==> config.mk <==
export PLATFORM = asap7
export DESIGN_NAME = bswap_engine_flat
export DESIGN_NICKNAME = d
export VERILOG_FILES = /design/src/rtl/bswap_engine_pkg.sv /design/src/rtl/bswap_engine_if.sv /design/src/rtl/bswap_engine_wr_stage.sv /design/src/rtl/bswap_engine.sv /design/src/flat_wrapper.sv
export SDC_FILE = /design/constraint.sdc
export NUM_CORES = 1
export LEC_CHECK = 0
export ABC_AREA = 1
export BUFFER_PORTS_ARGS = -buffer_cell BUFx2_ASAP7_75t_R
export CELL_PAD_IN_SITES_DETAIL_PLACEMENT = 0
export CELL_PAD_IN_SITES_GLOBAL_PLACEMENT = 1
export CORE_UTILIZATION = 25
export CORNER = BC
export DETAILED_ROUTE_END_ITERATION = 12
export HOLD_SLACK_MARGIN = 6.0
export PLACE_DENSITY = 0.55
export SLEW_MARGIN = 5
export SYNTH_ARGS = -nofsm -noshare
export SYNTH_HDL_FRONTEND = slang
export SYNTH_SLANG_ARGS = --single-unit
export TNS_END_PERCENT = 10
==> constraint.sdc <==
# times in ps, capacitances in fF
create_clock -name clk -period 210 [get_ports clk]
set_input_delay 10.5 -clock clk [delete_from_list [all_inputs] [get_ports clk]]
set_output_delay 10.5 -clock clk [all_outputs]
set_load 10 [all_outputs]
==> src/rtl/bswap_engine_pkg.sv <==
// -----------------------------------------------------------------------------
// bswap_engine_pkg
// Shared types and helpers for the bswap executor.
//   ADDR_W / LEN_W : word-address width and length/counter width
//   bswap_a        : command record (first word address, word count)
//   bswap_o()      : builds a bswap_a from its two fields
//   bswap()        : byte-reverses one 32-bit word
//   bswap_state_e  : engine FSM states
// -----------------------------------------------------------------------------
package bswap_engine_pkg;

   localparam int ADDR_W = 32;
   localparam int LEN_W  = 32;

   typedef struct packed {
      logic [ADDR_W-1:0] arr_1;
      logic [LEN_W-1:0]  length;
   } bswap_a;

   typedef enum logic [1:0] {
      IDLE,
      RUN,
      DRAIN,
      DONE
   } bswap_state_e;

   function automatic bswap_a bswap_o(input logic [ADDR_W-1:0] arr_1,
                                      input logic [LEN_W-1:0]  length);
      bswap_a cmd;
      cmd.arr_1  = arr_1;
      cmd.length = length;
      return cmd;
   endfunction

   function automatic logic [31:0] bswap(input logic [31:0] d);
      return {d[7:0], d[15:8], d[23:16], d[31:24]};
   endfunction

endpackage

==> src/rtl/bswap_engine_if.sv <==
// -----------------------------------------------------------------------------
// bswap_engine_if
// Bundles the dispatcher command handshake, the exe_env u32 memory port and
// the status flags of the bswap executor.
//   master : dispatcher/memory side (drives the command and read data)
//   slave  : the engine (drives ready, memory strobes, busy, done)
// -----------------------------------------------------------------------------
interface bswap_engine_if;
   import bswap_engine_pkg::*;

   logic              cmd_valid;
   logic              cmd_ready;
   logic [ADDR_W-1:0] cmd_arr_1;
   logic [LEN_W-1:0]  cmd_length;
   logic              mem_rd_en;
   logic [ADDR_W-1:0] mem_rd_addr;
   logic [31:0]       mem_rd_data;
   logic              mem_wr_en;
   logic [ADDR_W-1:0] mem_wr_addr;
   logic [31:0]       mem_wr_data;
   logic              busy;
   logic              done;

   modport master (
      output cmd_valid, cmd_arr_1, cmd_length, mem_rd_data,
      input  cmd_ready, mem_rd_en, mem_rd_addr, mem_wr_en, mem_wr_addr,
             mem_wr_data, busy, done
   );

   modport slave (
      input  cmd_valid, cmd_arr_1, cmd_length, mem_rd_data,
      output cmd_ready, mem_rd_en, mem_rd_addr, mem_wr_en, mem_wr_addr,
             mem_wr_data, busy, done
   );

endinterface

==> src/rtl/bswap_engine_wr_stage.sv <==
// -----------------------------------------------------------------------------
// bswap_engine_wr_stage
// Write half of the read->write pipeline. Remembers which read was issued last
// cycle and writes the byte-reversed returning word back to the same address.
//   clk, rst   : clock, asynchronous active-high reset
//   i_rdEn     : read issued this cycle
//   i_rdAddr   : address of that read
//   i_rdData   : memory read data (valid one cycle after i_rdEn)
//   o_wrEn     : write strobe
//   o_wrAddr   : write address
//   o_wrData   : byte-swapped word
// -----------------------------------------------------------------------------
module bswap_engine_wr_stage
   import bswap_engine_pkg::*;
(
   input  logic              clk,
   input  logic              rst,
   input  logic              i_rdEn,
   input  logic [ADDR_W-1:0] i_rdAddr,
   input  logic [31:0]       i_rdData,
   output logic              o_wrEn,
   output logic [ADDR_W-1:0] o_wrAddr,
   output logic [31:0]       o_wrData
);

   logic              r_rdValid;
   logic [ADDR_W-1:0] r_wrAddr;

   // Delay the read strobe and address by one cycle so they line up with the
   // data coming back from memory; reset kills any pending write at once.
   always_ff @(posedge clk or posedge rst) begin
      if (rst) begin
         r_rdValid <= 1'b0;
         r_wrAddr  <= '0;
      end else begin
         r_rdValid <= i_rdEn;
         r_wrAddr  <= i_rdAddr;
      end
   end

   // Write data is gated so the bus reads as zero whenever no write is issued.
   assign o_wrEn   = r_rdValid;
   assign o_wrAddr = r_wrAddr;
   assign o_wrData = r_rdValid ? bswap(i_rdData) : '0;

endmodule

==> src/rtl/bswap_engine.sv <==
// -----------------------------------------------------------------------------
// bswap_engine
// Sequential executor for the bswap operation: accepts (arr_1, length), reads
// length consecutive u32 words starting at arr_1 (wrapping at 2**ADDR_W),
// and writes each back byte-reversed in place, one word per cycle.
//   clk, rst : clock, asynchronous active-high reset
//   bus      : bswap_engine_if.slave (command handshake, memory port,
//              busy, done)
// -----------------------------------------------------------------------------
module bswap_engine
   import bswap_engine_pkg::*;
(
   input  logic          clk,
   input  logic          rst,
   bswap_engine_if.slave bus
);

   bswap_state_e      r_state;
   bswap_state_e      w_nextState;
   bswap_a            w_cmd;
   logic [ADDR_W-1:0] r_rdAddr;
   logic [LEN_W-1:0]  r_remain;
   logic              w_accept;
   logic              w_cmdReady;
   logic              w_busy;
   logic              w_done;
   logic              w_rdEn;
   logic              w_wrEn;
   logic [ADDR_W-1:0] w_wrAddr;
   logic [31:0]       w_wrData;

   assign w_cmd    = bswap_o(bus.cmd_arr_1, bus.cmd_length);
   assign w_accept = bus.cmd_valid && w_cmdReady;

   // State register.
   always_ff @(posedge clk or posedge rst) begin
      if (rst) begin
         r_state <= IDLE;
      end else begin
         r_state <= w_nextState;
      end
   end

   // Next-state logic. A zero-length command skips straight to DONE so it
   // produces no memory traffic. RUN leaves after the read whose remaining
   // count is 1, which also lets the full 2**LEN_W-1 range work.
   always_comb begin
      w_nextState = r_state;
      case (r_state)
         IDLE: begin
            if (w_accept) begin
               w_nextState = (w_cmd.length == '0) ? DONE : RUN;
            end
         end
         RUN: begin
            if (r_remain == LEN_W'(1)) begin
               w_nextState = DRAIN;
            end
         end
         DRAIN:   w_nextState = DONE;
         DONE:    w_nextState = IDLE;
         default: w_nextState = IDLE;
      endcase
   end

   // Outputs decoded purely from the current state.
   always_comb begin
      w_cmdReady = 1'b0;
      w_busy     = 1'b0;
      w_done     = 1'b0;
      w_rdEn     = 1'b0;
      case (r_state)
         IDLE:  w_cmdReady = 1'b1;
         RUN: begin
            w_busy = 1'b1;
            w_rdEn = 1'b1;
         end
         DRAIN: w_busy = 1'b1;
         DONE: begin
            w_busy = 1'b1;
            w_done = 1'b1;
         end
         default: w_cmdReady = 1'b0;
      endcase
   end

   // Read address generator and remaining-word down-counter. The address
   // simply increments and so wraps naturally at 2**ADDR_W.
   always_ff @(posedge clk or posedge rst) begin
      if (rst) begin
         r_rdAddr <= '0;
         r_remain <= '0;
      end else if (w_accept) begin
         r_rdAddr <= w_cmd.arr_1;
         r_remain <= w_cmd.length;
      end else if (r_state == RUN) begin
         r_rdAddr <= r_rdAddr + ADDR_W'(1);
         r_remain <= r_remain - LEN_W'(1);
      end
   end

   bswap_engine_wr_stage u_wrStage (
      .clk      (clk),
      .rst      (rst),
      .i_rdEn   (w_rdEn),
      .i_rdAddr (r_rdAddr),
      .i_rdData (bus.mem_rd_data),
      .o_wrEn   (w_wrEn),
      .o_wrAddr (w_wrAddr),
      .o_wrData (w_wrData)
   );

   assign bus.cmd_ready   = w_cmdReady;
   assign bus.busy        = w_busy;
   assign bus.done        = w_done;
   assign bus.mem_rd_en   = w_rdEn;
   assign bus.mem_rd_addr = r_rdAddr;
   assign bus.mem_wr_en   = w_wrEn;
   assign bus.mem_wr_addr = w_wrAddr;
   assign bus.mem_wr_data = w_wrData;

endmodule

==> src/flat_wrapper.sv <==
// flat-port wrapper written by rule: the top's interface ports become plain ports
module bswap_engine_flat import bswap_engine_pkg::*;
  (clk, rst, bus_cmd_valid, bus_cmd_arr_1, bus_cmd_length, bus_mem_rd_data, bus_cmd_ready, bus_mem_rd_en, bus_mem_rd_addr, bus_mem_wr_en, bus_mem_wr_addr, bus_mem_wr_data, bus_busy, bus_done);
  bswap_engine_if bus_i ();
  input  logic clk;
  input  logic rst;
  input wire logic [$bits(bus_i.cmd_valid)-1:0] bus_cmd_valid;
  input wire logic [$bits(bus_i.cmd_arr_1)-1:0] bus_cmd_arr_1;
  input wire logic [$bits(bus_i.cmd_length)-1:0] bus_cmd_length;
  input wire logic [$bits(bus_i.mem_rd_data)-1:0] bus_mem_rd_data;
  output wire logic [$bits(bus_i.cmd_ready)-1:0] bus_cmd_ready;
  output wire logic [$bits(bus_i.mem_rd_en)-1:0] bus_mem_rd_en;
  output wire logic [$bits(bus_i.mem_rd_addr)-1:0] bus_mem_rd_addr;
  output wire logic [$bits(bus_i.mem_wr_en)-1:0] bus_mem_wr_en;
  output wire logic [$bits(bus_i.mem_wr_addr)-1:0] bus_mem_wr_addr;
  output wire logic [$bits(bus_i.mem_wr_data)-1:0] bus_mem_wr_data;
  output wire logic [$bits(bus_i.busy)-1:0] bus_busy;
  output wire logic [$bits(bus_i.done)-1:0] bus_done;
  assign bus_i.cmd_valid = bus_cmd_valid;
  assign bus_i.cmd_arr_1 = bus_cmd_arr_1;
  assign bus_i.cmd_length = bus_cmd_length;
  assign bus_i.mem_rd_data = bus_mem_rd_data;
  assign bus_cmd_ready = bus_i.cmd_ready;
  assign bus_mem_rd_en = bus_i.mem_rd_en;
  assign bus_mem_rd_addr = bus_i.mem_rd_addr;
  assign bus_mem_wr_en = bus_i.mem_wr_en;
  assign bus_mem_wr_addr = bus_i.mem_wr_addr;
  assign bus_mem_wr_data = bus_i.mem_wr_data;
  assign bus_busy = bus_i.busy;
  assign bus_done = bus_i.done;
  bswap_engine u_core (.clk(clk), .rst(rst), .bus(bus_i));
endmodule
==> impl_metrics.json, run 1 <==
{
  "gp_congestion": 0.5432,
  "m3_length_um": 1443,
  "grt_max_degree": 59,
  "worstPathMaxFanout": 15,
  "antenna_left": 0,
  "yosys_warnings": 1,
  "htree_levels": 3,
  "port_buffers": 199,
  "start_kind": "register",
  "cts_sinks": 99,
  "finClkSkew_ps": 4.761,
  "holdCritPathClass": "input port to register",
  "hold_viol": 0,
  "yosysMostFrequentCell": "NAND2x1",
  "core-area_um2": 392.7,
  "yosysTopAreaCellShare": 0.3764,
  "grt_overflow": 0,
  "die_area_um2": 482.6,
  "synth_compound_area_frac": 0.2002,
  "yosysSeqAreaShare": 0.3764,
  "synthFlopType": "DFFASRHQNx1",
  "fp.dieH_um": 21.97,
  "power.leakage_nw": 95.39,
  "dr.first_iter.drc_count": 144,
  "crit_chain": "BUFx3 -> AO21x2 -> BUFx6f -> BUFx6f -> AOI22x1 -> BUFx2 -> OAI21x1 -> BUFx2",
  "clk_pin_slew_ps": 24,
  "clockBufferDepth": 2,
  "layout-drive-gt1-share": 0.4439,
  "synth.avg_cell_area_um2": 0.1272,
  "antenna_cells": 0,
  "drc": 0,
  "clock_latency_ps": 53,
  "async_reset_ff_frac": 1.000,
  "dp_hpwl_um": 2250,
  "slew_headroom": 0.7582,
  "utilization": 0.3653,
  "required_ps": 249,
  "worstMarginPinSlew_ps": 77.38,
  "start_util": 0.2539,
  "firstDrtPassIters": 4,
  "routed-wl-m4_um": 218,
  "stdcell_count": 1475,
  "synth_area_um2": 99.70,
  "tritoncts": "done",
  "place_inst": 1229,
  "core.rowCount": 73,
  "grt.total_usage": 0.07402,
  "syn_to_final_growth_pct": 43.90,
  "slowest_stage": "DFFASRHQNx1",
  "cts-root-buf": "BUFx4",
  "fin_crit_sh": 0.9921,
  "yosysTopAreaCell": "DFFASRHQNx1",
  "synthDistinctLibCells": 30,
  "synthAdderAreaFrac": 0,
  "syn-instance-count": 784,
  "grt_pass1_wl_um": 4488,
  "m2Wirelength_um": 1201,
  "wire_per_inst_um": 2.001,
  "synth_comb_area_leader": "simple AND/OR/NAND/NOR gates",
  "power_density_nw_per_um2": 8261,
  "max_stage_delay_ps": 58,
  "yosys-top-cells-count": "NAND2x1, INVx1, NOR2x1",
  "fmax_ghz": 4.800,
  "vias": 8710,
  "yosys.area_share.simple": 0.3194,
  "power.total_mw": 1.185,
  "grt_pass1_vias": 8628,
  "ios": 200,
  "die_w_um": 21.97,
  "rsz0062_at_grt": "true",
  "finalNetCount": 1423,
  "finalCriticalPeriod_ps": 208.3,
  "path_class": "register to register",
  "via_per_inst": 5.905,
  "ir_drop_mv": 2.982,
  "finalSetupViolCount": 0,
  "maxCapViolCount": 0,
  "slew_viol_final": 0,
  "yosys-top-cells-area": "DFFASRHQNx1, NAND2x1, NOR2x1",
  "synth_xor_area_frac": 0.02574,
  "arrival_ps": 247,
  "status": "finished, final reports clean",
  "synth-seq-cells": 99,
  "r2r_slack_ps": 2,
  "cts_made_buffers": 9,
  "routed_wl_um": 2951,
  "worst_setup_path_end_kind": "register"
}
[cells by family (layout without fill, tap and decap cells)]
family / count (synthesis) / count (layout)
AND/OR/NAND/NOR: 346 / 346
AO/OA/AOI/OAI: 169 / 169
buffers and inverters: 153 / 600
flip-flops: 99 / 99
XOR/XNOR: 16 / 16
other: 1 / 99
[layout by cell type (no fill, tap or decap), types with 8 or more instances in the layout]
cell | synthesis | layout
XOR2x2 | 16 | 16
AND2x2 | 59 | 58
AOI22x1 | 33 | 33
DFFASRHQNx1 | 99 | 99
NAND2x1 | 129 | 127
INVx1 | 119 | 117
TIEHIx1 | 1 | 99
AOI21x1 | 8 | 8
BUFx3 | 1 | 27
BUFx4 | 1 | 9
BUFx2 | 28 | 424
NOR2x1 | 116 | 114
OAI21x1 | 59 | 59
NAND2x2 | 7 | 9
AO21x1 | 32 | 31
AND3x1 | 15 | 14
NOR2x2 | 7 | 9
AO32x1 | 23 | 23
[report_power, final]
part / internal [mW] / switching [mW]
clock: 0.156 / 0.272
combinational: 0.104 / 0.123
sequential: 0.530 / 0
[flip-flops by register name (all words and copies together), names as in the netlist]
signal                     count
u_core.r_remain               32
u_core.bus.mem_rd_addr        32
u_core.u_wrStage.o_wrEn        1
u_core.r_state                 2
u_core.u_wrStage.o_wrAddr     32
[final timing paths]
kind | end | cells past startpoint | start
worst max register to register | u_core.r_remain[30]$_DFFE_PP0P_ | 8 | u_core.r_state[0]$_DFFE_PP0P_
max in group asynchronous | u_core.u_wrStage.o_wrAddr[4]$_DFF_PP0_ | 6 | rst
worst min-delay path | u_core.r_remain[7]$_DFFE_PP0P_ | 5 | bus_cmd_length[7]
worst min register to register | u_core.u_wrStage.o_wrAddr[1]$_DFF_PP0_ | 1 | u_core.bus.mem_rd_addr[1]$_DFFE_PP0P_
worst max-delay path | u_core.r_remain[30]$_DFFE_PP0P_ | 8 | u_core.r_state[0]$_DFFE_PP0P_
min in group asynchronous | u_core.u_wrStage.o_wrAddr[12]$_DFF_PP0_ | 6 | rst
[through the flow]
stage	hold slack (ps)	setup slack, ps	cell area, um^2	setup TNS [ps]
finish	9.490	1.658	143.5	0
global route	6.529	-5.993	143.5	-13.71
CTS	6.086	-3.100	142.6	-4.803
detailed placement	25.41	11.78	124.0	0
global placement	26.03	14.32	124.0	0
floorplan	11.72	14.47	104.0	0
[per-layer routing]
metal | up-vias | part of all wire | global-route usage
M2 | 4782 | 0.41 | 0.1668
M5 | 0 | 0.030 | 0.01975
M1 | 3469 | - | -
M3 | 369 | 0.49 | 0.1531
M6 | 0 | 0 | 0
M4 | 90 | 0.074 | 0.01965
M7 | - | 0 | 0
[cell type report]
type / instances / area (um^2)
multi-input cells: 531 / 54.82
clock buffers: 11 / 1.225
clock inverters: 5 / 0.4228
flip-flops and latches: 99 / 37.53
well taps: 146 / 4.257
fillers: 2116 / 249.3
inverters: 122 / 5.409
tie cells: 99 / 4.330
repair buffers: 462 / 35.47
[critical path, delay by kind of cell (launching register included)]
family	cells	cell delay, ps
buffers and inverters	5	93
DFF	1	58
AOI/OAI and AO/OA	3	37
[repair_timing]
item,CTS,global route
setup buffers,2,1
setup endpoints to repair,3,20
pin swaps,0,4
gates resized for setup,6,13
cloned,0,1
hold endpoints to repair,88,1
hold buffers,226,1
No activity file was read; power rests on OpenSTA's default activity.
==> run 2, diff against run 1 <==
--- a/config.mk
+++ b/config.mk
@@ -5,15 +5,16 @@
 export SDC_FILE = /design/constraint.sdc
 export NUM_CORES = 1
 export LEC_CHECK = 0
-export ABC_AREA = 1
 export BUFFER_PORTS_ARGS = -buffer_cell BUFx2_ASAP7_75t_R
 export CELL_PAD_IN_SITES_DETAIL_PLACEMENT = 0
 export CELL_PAD_IN_SITES_GLOBAL_PLACEMENT = 1
 export CORE_UTILIZATION = 25
 export CORNER = BC
+export CTS_BUF_LIST = BUFx16f_ASAP7_75t_R
+export CTS_CLUSTER_SIZE = 25
 export DETAILED_ROUTE_END_ITERATION = 12
 export HOLD_SLACK_MARGIN = 6.0
-export PLACE_DENSITY = 0.55
+export PLACE_DENSITY = 0.56
 export SLEW_MARGIN = 5
 export SYNTH_ARGS = -nofsm -noshare
 export SYNTH_HDL_FRONTEND = slang
==> run 2 against run 1 <==
Compared with the run above: the run now ends with negative setup slack unresolved; clock skew is 1.0 ps lower; combinational power is 14% lower; sequential share of layout area is 5.2 points higher; non-clock buffer count is 90 lower; cell count is 21% lower; register-to-register slack worse by 6 ps; area after synthesis is 19% lower; critical path type unchanged; largest cell class is now flip-flops and latches.
==> impl_metrics.json, run 2 <==
{
  "fp.dieH_um": 19.98,
  "firstDrtPassIters": 4,
  "placedInstanceArea_um2": 108.1,
  "synth-seq-cells": 99,
  "path_class": "register to register",
  "slew_viol_final": 0,
  "yosys_warnings": 1,
  "required_ps": 234,
  "dp_hpwl_um": 1914,
  "synthDistinctLibCells": 38,
  "antenna_left": 0,
  "yosysSeqAreaShare": 0.4645,
  "yosysTopAreaCell": "DFFASRHQNx1",
  "yosysMostFrequentCell": "DFFASRHQNx1",
  "arrival_ps": 238,
  "grt_overflow": 0,
  "crit_chain": "OR5x2 -> BUFx6f -> OR4x2 -> OR4x1 -> XNOR2x2 -> OA21x2",
  "clk_pin_slew_ps": 11,
  "worst_setup_path_end_kind": "register",
  "yosys-top-cells-area": "DFFASRHQNx1, AO21x1, INVx1",
  "cts_made_buffers": 9,
  "wire_per_inst_um": 2.184,
  "power.total_mw": 1.341,
  "synth.avg_cell_area_um2": 0.1408,
  "port_buffers": 199,
  "clockBufferDepth": 2,
  "dr.first_iter.drc_count": 246,
  "final_area_um2": 119.5,
  "start_util": 0.2529,
  "htree_levels": 3,
  "grt_pass1_wl_um": 3844,
  "slew_headroom": 0.6450,
  "async_reset_ff_frac": 1.000,
  "worstPathMaxFanout": 5,
  "clock_latency_ps": 39,
  "max_stage_delay_ps": 43,
  "die_area_um2": 399.1,
  "finClkSkew_ps": 3.723,
  "finalCriticalPeriod_ps": 214.3,
  "hold_viol": 0,
  "synth_area_um2": 80.80,
  "syn-instance-count": 574,
  "ir_drop_mv": 5.861,
  "fmax_ghz": 4.667,
  "power_density_nw_per_um2": 11220,
  "final_common_cell": "BUFx2",
  "vias": 7656,
  "yosys-top-cells-count": "DFFASRHQNx1, INVx1, AO21x1",
  "cts-root-buf": "BUFx16f",
  "antenna_cells": 0,
  "gp_congestion": 0.5539,
  "layout-drive-gt1-share": 0.4703,
  "violations": "negative setup slack",
  "core.rowCount": 66,
  "worstMarginPinSlew_ps": 113.6,
  "status": "finished with violations",
  "grt_max_degree": 46,
  "syn_to_final_growth_pct": 47.89,
  "tritoncts": "done",
  "setup-tns-final_ps": -5.823,
  "finalNetCount": 1122,
  "fin_crit_sh": 1.020,
  "rsz0062_at_grt": "true",
  "grt.total_usage": 0.07615,
  "holdCritPathClass": "input port to register",
  "hold_ws_ps": 8.944,
  "synthFlopType": "DFFASRHQNx1",
  "routed_wl_um": 2531,
  "r2r_slack_ps": -4,
  "power.leakage_nw": 73.43,
  "start_kind": "register",
  "via_per_inst": 6.606,
  "grt_pass1_vias": 7122,
  "yosysTopAreaCellShare": 0.4645,
  "maxCapViolCount": 0,
  "ios": 200,
  "drc": 0,
  "setup_ws_ps": -4.264,
  "core-area_um2": 319.5,
  "die_w_um": 19.98,
  "slowest_stage": "OR5x2",
  "layout_common_cells": "BUFx2, DFFASRHQNx1, TIEHIx1",
  "cts_sinks": 99,
  "finalSetupViolCount": 3
}
## run 2: cell count changes in the layout (fill, tap and decap cells not counted), moves of 16 or more
cell / before / now
BUFx2: 424 / 298
NAND2x1: 127 / 10
NOR2x1: 114 / 12
OAI21x1: 59 / 18
AOI22x1: 33 / 0
BUFx3: 27 / 60
AND4x1: 0 / 25
AO221x1: 4 / 26
INVx1: 117 / 97
OR3x1: 0 / 19
AO21x1: 31 / 49
XOR2x2: 16 / 0
## run 2: cell families (layout without fill, tap and decap cells)
logic type,Yosys count,after routing,share of synthesized area
and+or+nand+nor,195,195,0.2319
AOI/OAI and AO/OA,147,147,0.2156
buffers and inverters,130,485,0.08354
DFF,99,99,0.4645
xor gates and xnor gates,2,2,0.003970
other,1,99,0.0005413
## run 2: power breakdown
part	internal, mW	switching [mW]
combinational	0.0871	0.109
clock	0.406	0.309
sequential	0.430	0
## run 2: path summary, 6_finish.rpt
check,depth (start not counted),endpoint,startpoint
max,6,u_core.bus.mem_rd_addr[21]$_DFFE_PP0P_,u_core.bus.mem_rd_addr[4]$_DFFE_PP0P_
min,4,u_core.bus.mem_rd_addr[24]$_DFFE_PP0P_,bus_cmd_arr_1[24]
max reg2reg,6,u_core.bus.mem_rd_addr[21]$_DFFE_PP0P_,u_core.bus.mem_rd_addr[4]$_DFFE_PP0P_
min reg2reg,1,u_core.u_wrStage.o_wrAddr[31]$_DFF_PP0_,u_core.bus.mem_rd_addr[31]$_DFFE_PP0P_
max in group asynchronous,5,u_core.bus.mem_rd_addr[1]$_DFFE_PP0P_,rst
min in group asynchronous,4,u_core.u_wrStage.o_wrAddr[29]$_DFF_PP0_,rst
## run 2: metal layers
| layer | GRT usage | up-vias | wire length, um |
|---|---|---|---|
| M7 | 0 | - | 0 |
| M6 | 0 | 0 | 0 |
| M5 | 0.02980 | 0 | 128 |
| M4 | 0.01776 | 133 | 184 |
| M3 | 0.1481 | 464 | 1193 |
| M2 | 0.1767 | 4201 | 1025 |
| M1 | - | 2858 | - |
## run 2: through the flow
step	setup WS (ps)	utilization	std cells
finish	-4.264	0.3740	1159
floorplan	-4.749	-	672
global route	-9.170	0.3740	1159
CTS	-3.806	0.3725	1159
global placement	-6.207	0.3384	1043
detailed placement	-6.321	0.3384	1043
## run 2: critical path, delay by kind of cell (launching register included)
kind                   cells  cell delay [ps]
AO/OA/AOI/OAI              1               14
flip-flops                 1               42
buffers and inverters      1               16
XOR/XNOR                   1               21
AND/OR/NAND/NOR            3              106
## run 2: area by class of cell
type / instances / area [um^2]
Fill cell: 1686 / 200.0
Sequential cell: 99 / 37.53
Multi-Input combinational cell: 344 / 37.11
Timing Repair Buffer: 372 / 28.99
Tie cell: 99 / 4.330
Inverter: 98 / 4.301
Tap cell: 132 / 3.849
Clock buffer: 9 / 2.887
Clock inverter: 6 / 0.5103
## run 2: timing repair
action / CTS / global route
gates resized for setup: 3 / 8
setup buffers: 2 / 0
hold endpoints to repair: 89 / 0
endpoints found under the setup margin: 8 / 19
pin swaps: 2 / 4
hold buffers: 99 / 0
==> run 3, diff against run 2 <==
--- a/config.mk
+++ b/config.mk
@@ -5,6 +5,7 @@
 export SDC_FILE = /design/constraint.sdc
 export NUM_CORES = 1
 export LEC_CHECK = 0
+export ABC_AREA = 1
 export BUFFER_PORTS_ARGS = -buffer_cell BUFx2_ASAP7_75t_R
 export CELL_PAD_IN_SITES_DETAIL_PLACEMENT = 0
 export CELL_PAD_IN_SITES_GLOBAL_PLACEMENT = 1
@@ -14,7 +15,7 @@
 export CTS_CLUSTER_SIZE = 25
 export DETAILED_ROUTE_END_ITERATION = 12
 export HOLD_SLACK_MARGIN = 6.0
-export PLACE_DENSITY = 0.56
+export PLACE_DENSITY = 0.55
 export SLEW_MARGIN = 5
 export SYNTH_ARGS = -nofsm -noshare
 export SYNTH_HDL_FRONTEND = slang
==> run 3 against run 2 <==
Compared with the run above: the flow now finishes without violations; via count grew 7.4%; global-route usage shrank 0.39 points; sequential power up 25%; critical path type is now register to output port; highest routed layer unchanged; critical path depth decreased by 2; setup slack improved by 11 ps; sequential share of layout area is 4.0 points lower.
==> impl_metrics.json, run 3 (synthesis results as in run 1) <==
{
  "status": "finished, final reports clean",
  "stdcell_count": 1371,
  "finalSetupViolCount": 0,
  "arrival_ps": 192,
  "layout_common_cells": "BUFx2, NAND2x1, INVx1",
  "start_util": 0.2539,
  "ios": 200,
  "start_kind": "register",
  "required_ps": 200,
  "min_from": "bus_cmd_length[21]",
  "slew_headroom": 0.7162,
  "holdCritPathClass": "input port to register",
  "worstMarginPinSlew_ps": 90.81,
  "dp_hpwl_um": 2250,
  "hold_ws_ps": 8.560,
  "wire_per_inst_um": 2.087,
  "rsz0062_at_grt": "true",
  "startpoint": "u_core.r_state[1]$_DFFE_PP0P_",
  "worstPathMaxFanout": 58,
  "routed_wl_um": 2861,
  "htree_levels": 3,
  "vias": 8225,
  "power.total_mw": 1.470,
  "antenna_cells": 0,
  "max_stage_delay_ps": 49,
  "grt_pass1_wl_um": 4346,
  "finalCriticalPeriod_ps": 203.0,
  "gp_congestion": 0.5432,
  "slew_viol_final": 0,
  "fin_crit_sh": 0.9665,
  "utilization": 0.3485,
  "fp.dieH_um": 21.97,
  "grt_overflow": 0,
  "cts_made_buffers": 9,
  "finClkSkew_ps": 4.874,
  "place_inst": 1229,
  "via_per_inst": 5.999,
  "firstDrtPassIters": 4,
  "p_seq_frac": 0.364,
  "tritoncts": "done",
  "place_ws_ps": 11.78,
  "p_int_mw": 1.033,
  "slowest_stage": "DFFASRHQNx1",
  "power.leakage_nw": 88.17,
  "clk_pin_slew_ps": 13,
  "ir_drop_mv": 5.790,
  "cts-root-buf": "BUFx16f",
  "core-area_um2": 392.7,
  "die_w_um": 21.97,
  "clockBufferDepth": 2,
  "p_switching_mw": 0.4369,
  "finalNetCount": 1319,
  "die_area_um2": 482.6,
  "syn_to_final_growth_pct": 37.28,
  "antenna_left": 0,
  "power_frac_clock": 0.492,
  "final_common_cell": "BUFx2",
  "path_class": "register to output port",
  "clock_latency_ps": 41,
  "comb_power_share": 0.143,
  "placedInstanceArea_um2": 124.0,
  "worst_setup_path_end_kind": "output port",
  "switching_share": 0.2971,
  "crit_chain": "INVx1 -> NOR2x2 -> BUFx24 -> BUFx12f",
  "power_density_nw_per_um2": 10740,
  "layout-drive-gt1-share": 0.3927,
  "grt_pass1_vias": 8099,
  "port_buffers": 199,
  "final_area_um2": 136.9,
  "maxCapViolCount": 0,
  "grt.total_usage": 0.07228,
  "r2r_start": "u_core.bus.mem_rd_addr[0]$_DFFE_PP0P_",
  "setup-tns-final_ps": 0,
  "dr.first_iter.drc_count": 113,
  "drc": 0,
  "fmax_ghz": 4.927,
  "grt_max_degree": 59,
  "setup_ws_ps": 7.041,
  "cts_sinks": 99,
  "core.rowCount": 73,
  "hold_viol": 0
}
==> run 3: path summary, 6_finish.rpt <==
path / cells past startpoint / endpoint / slack [ps]
setup / recovery: 4 / bus_mem_rd_en / 7
max in group asynchronous: 5 / u_core.u_wrStage.o_wrAddr[31]$_DFF_PP0_ / 128
hold reg to reg: 1 / u_core.u_wrStage.o_wrAddr[1]$_DFF_PP0_ / 42
hold / removal: 5 / u_core.r_remain[21]$_DFFE_PP0P_ / 9
min in group asynchronous: 4 / u_core.u_wrStage.o_wrAddr[13]$_DFF_PP0_ / 14
setup reg to reg: 6 / u_core.bus.mem_rd_addr[16]$_DFFE_PP0P_ / 7
==> run 3: timing repair <==
item	4_1_cts	5_1_grt
hold buffers	125	0
pin swaps	0	0
endpoints found under the hold margin	86	0
setup buffers	0	1
setup endpoints to repair	3	2
gates resized for setup	4	1
cloned	0	0
==> run 3: metal layers <==
metal / wire length [um] / vias to the layer above / GRT usage
M1: - / 3261 / -
M2: 1187 / 4537 / 0.1637
M3: 1383 / 339 / 0.1483
M4: 204 / 88 / 0.01965
M5: 85 / 0 / 0.01950
M6: 0 / 0 / 0
M7: 0 / - / 0
==> run 3: cell type report <==
class	count	area, um^2
multi-input cells	531	54.51
fillers	2065	255.9
clock buffers	9	2.887
well taps	146	4.257
flip-flops and latches	99	37.53
clock inverters	7	0.5249
inverters	122	5.395
tie cells	99	4.330
repair buffers	358	27.43
==> run 3: critical path, delay by kind of cell, from the launching register on <==
family,cells,cell delay (ps)
AND/OR/NAND/NOR,1,13
buffers and inverters,3,73
flip-flops,1,49
==> run 3: power by group through the flow <==
stage / logic, mW / registers (mW) / clock network [mW]
3_5_place_dp: 0.168 / 0.548 / 0
6_report: 0.211 / 0.536 / 0.723
2_1_floorplan: 0.0942 / 0.553 / 0
4_1_cts: 0.213 / 0.536 / 0.732
3_3_place_gp: 0.168 / 0.548 / 0
5_1_grt: 0.222 / 0.535 / 0.755
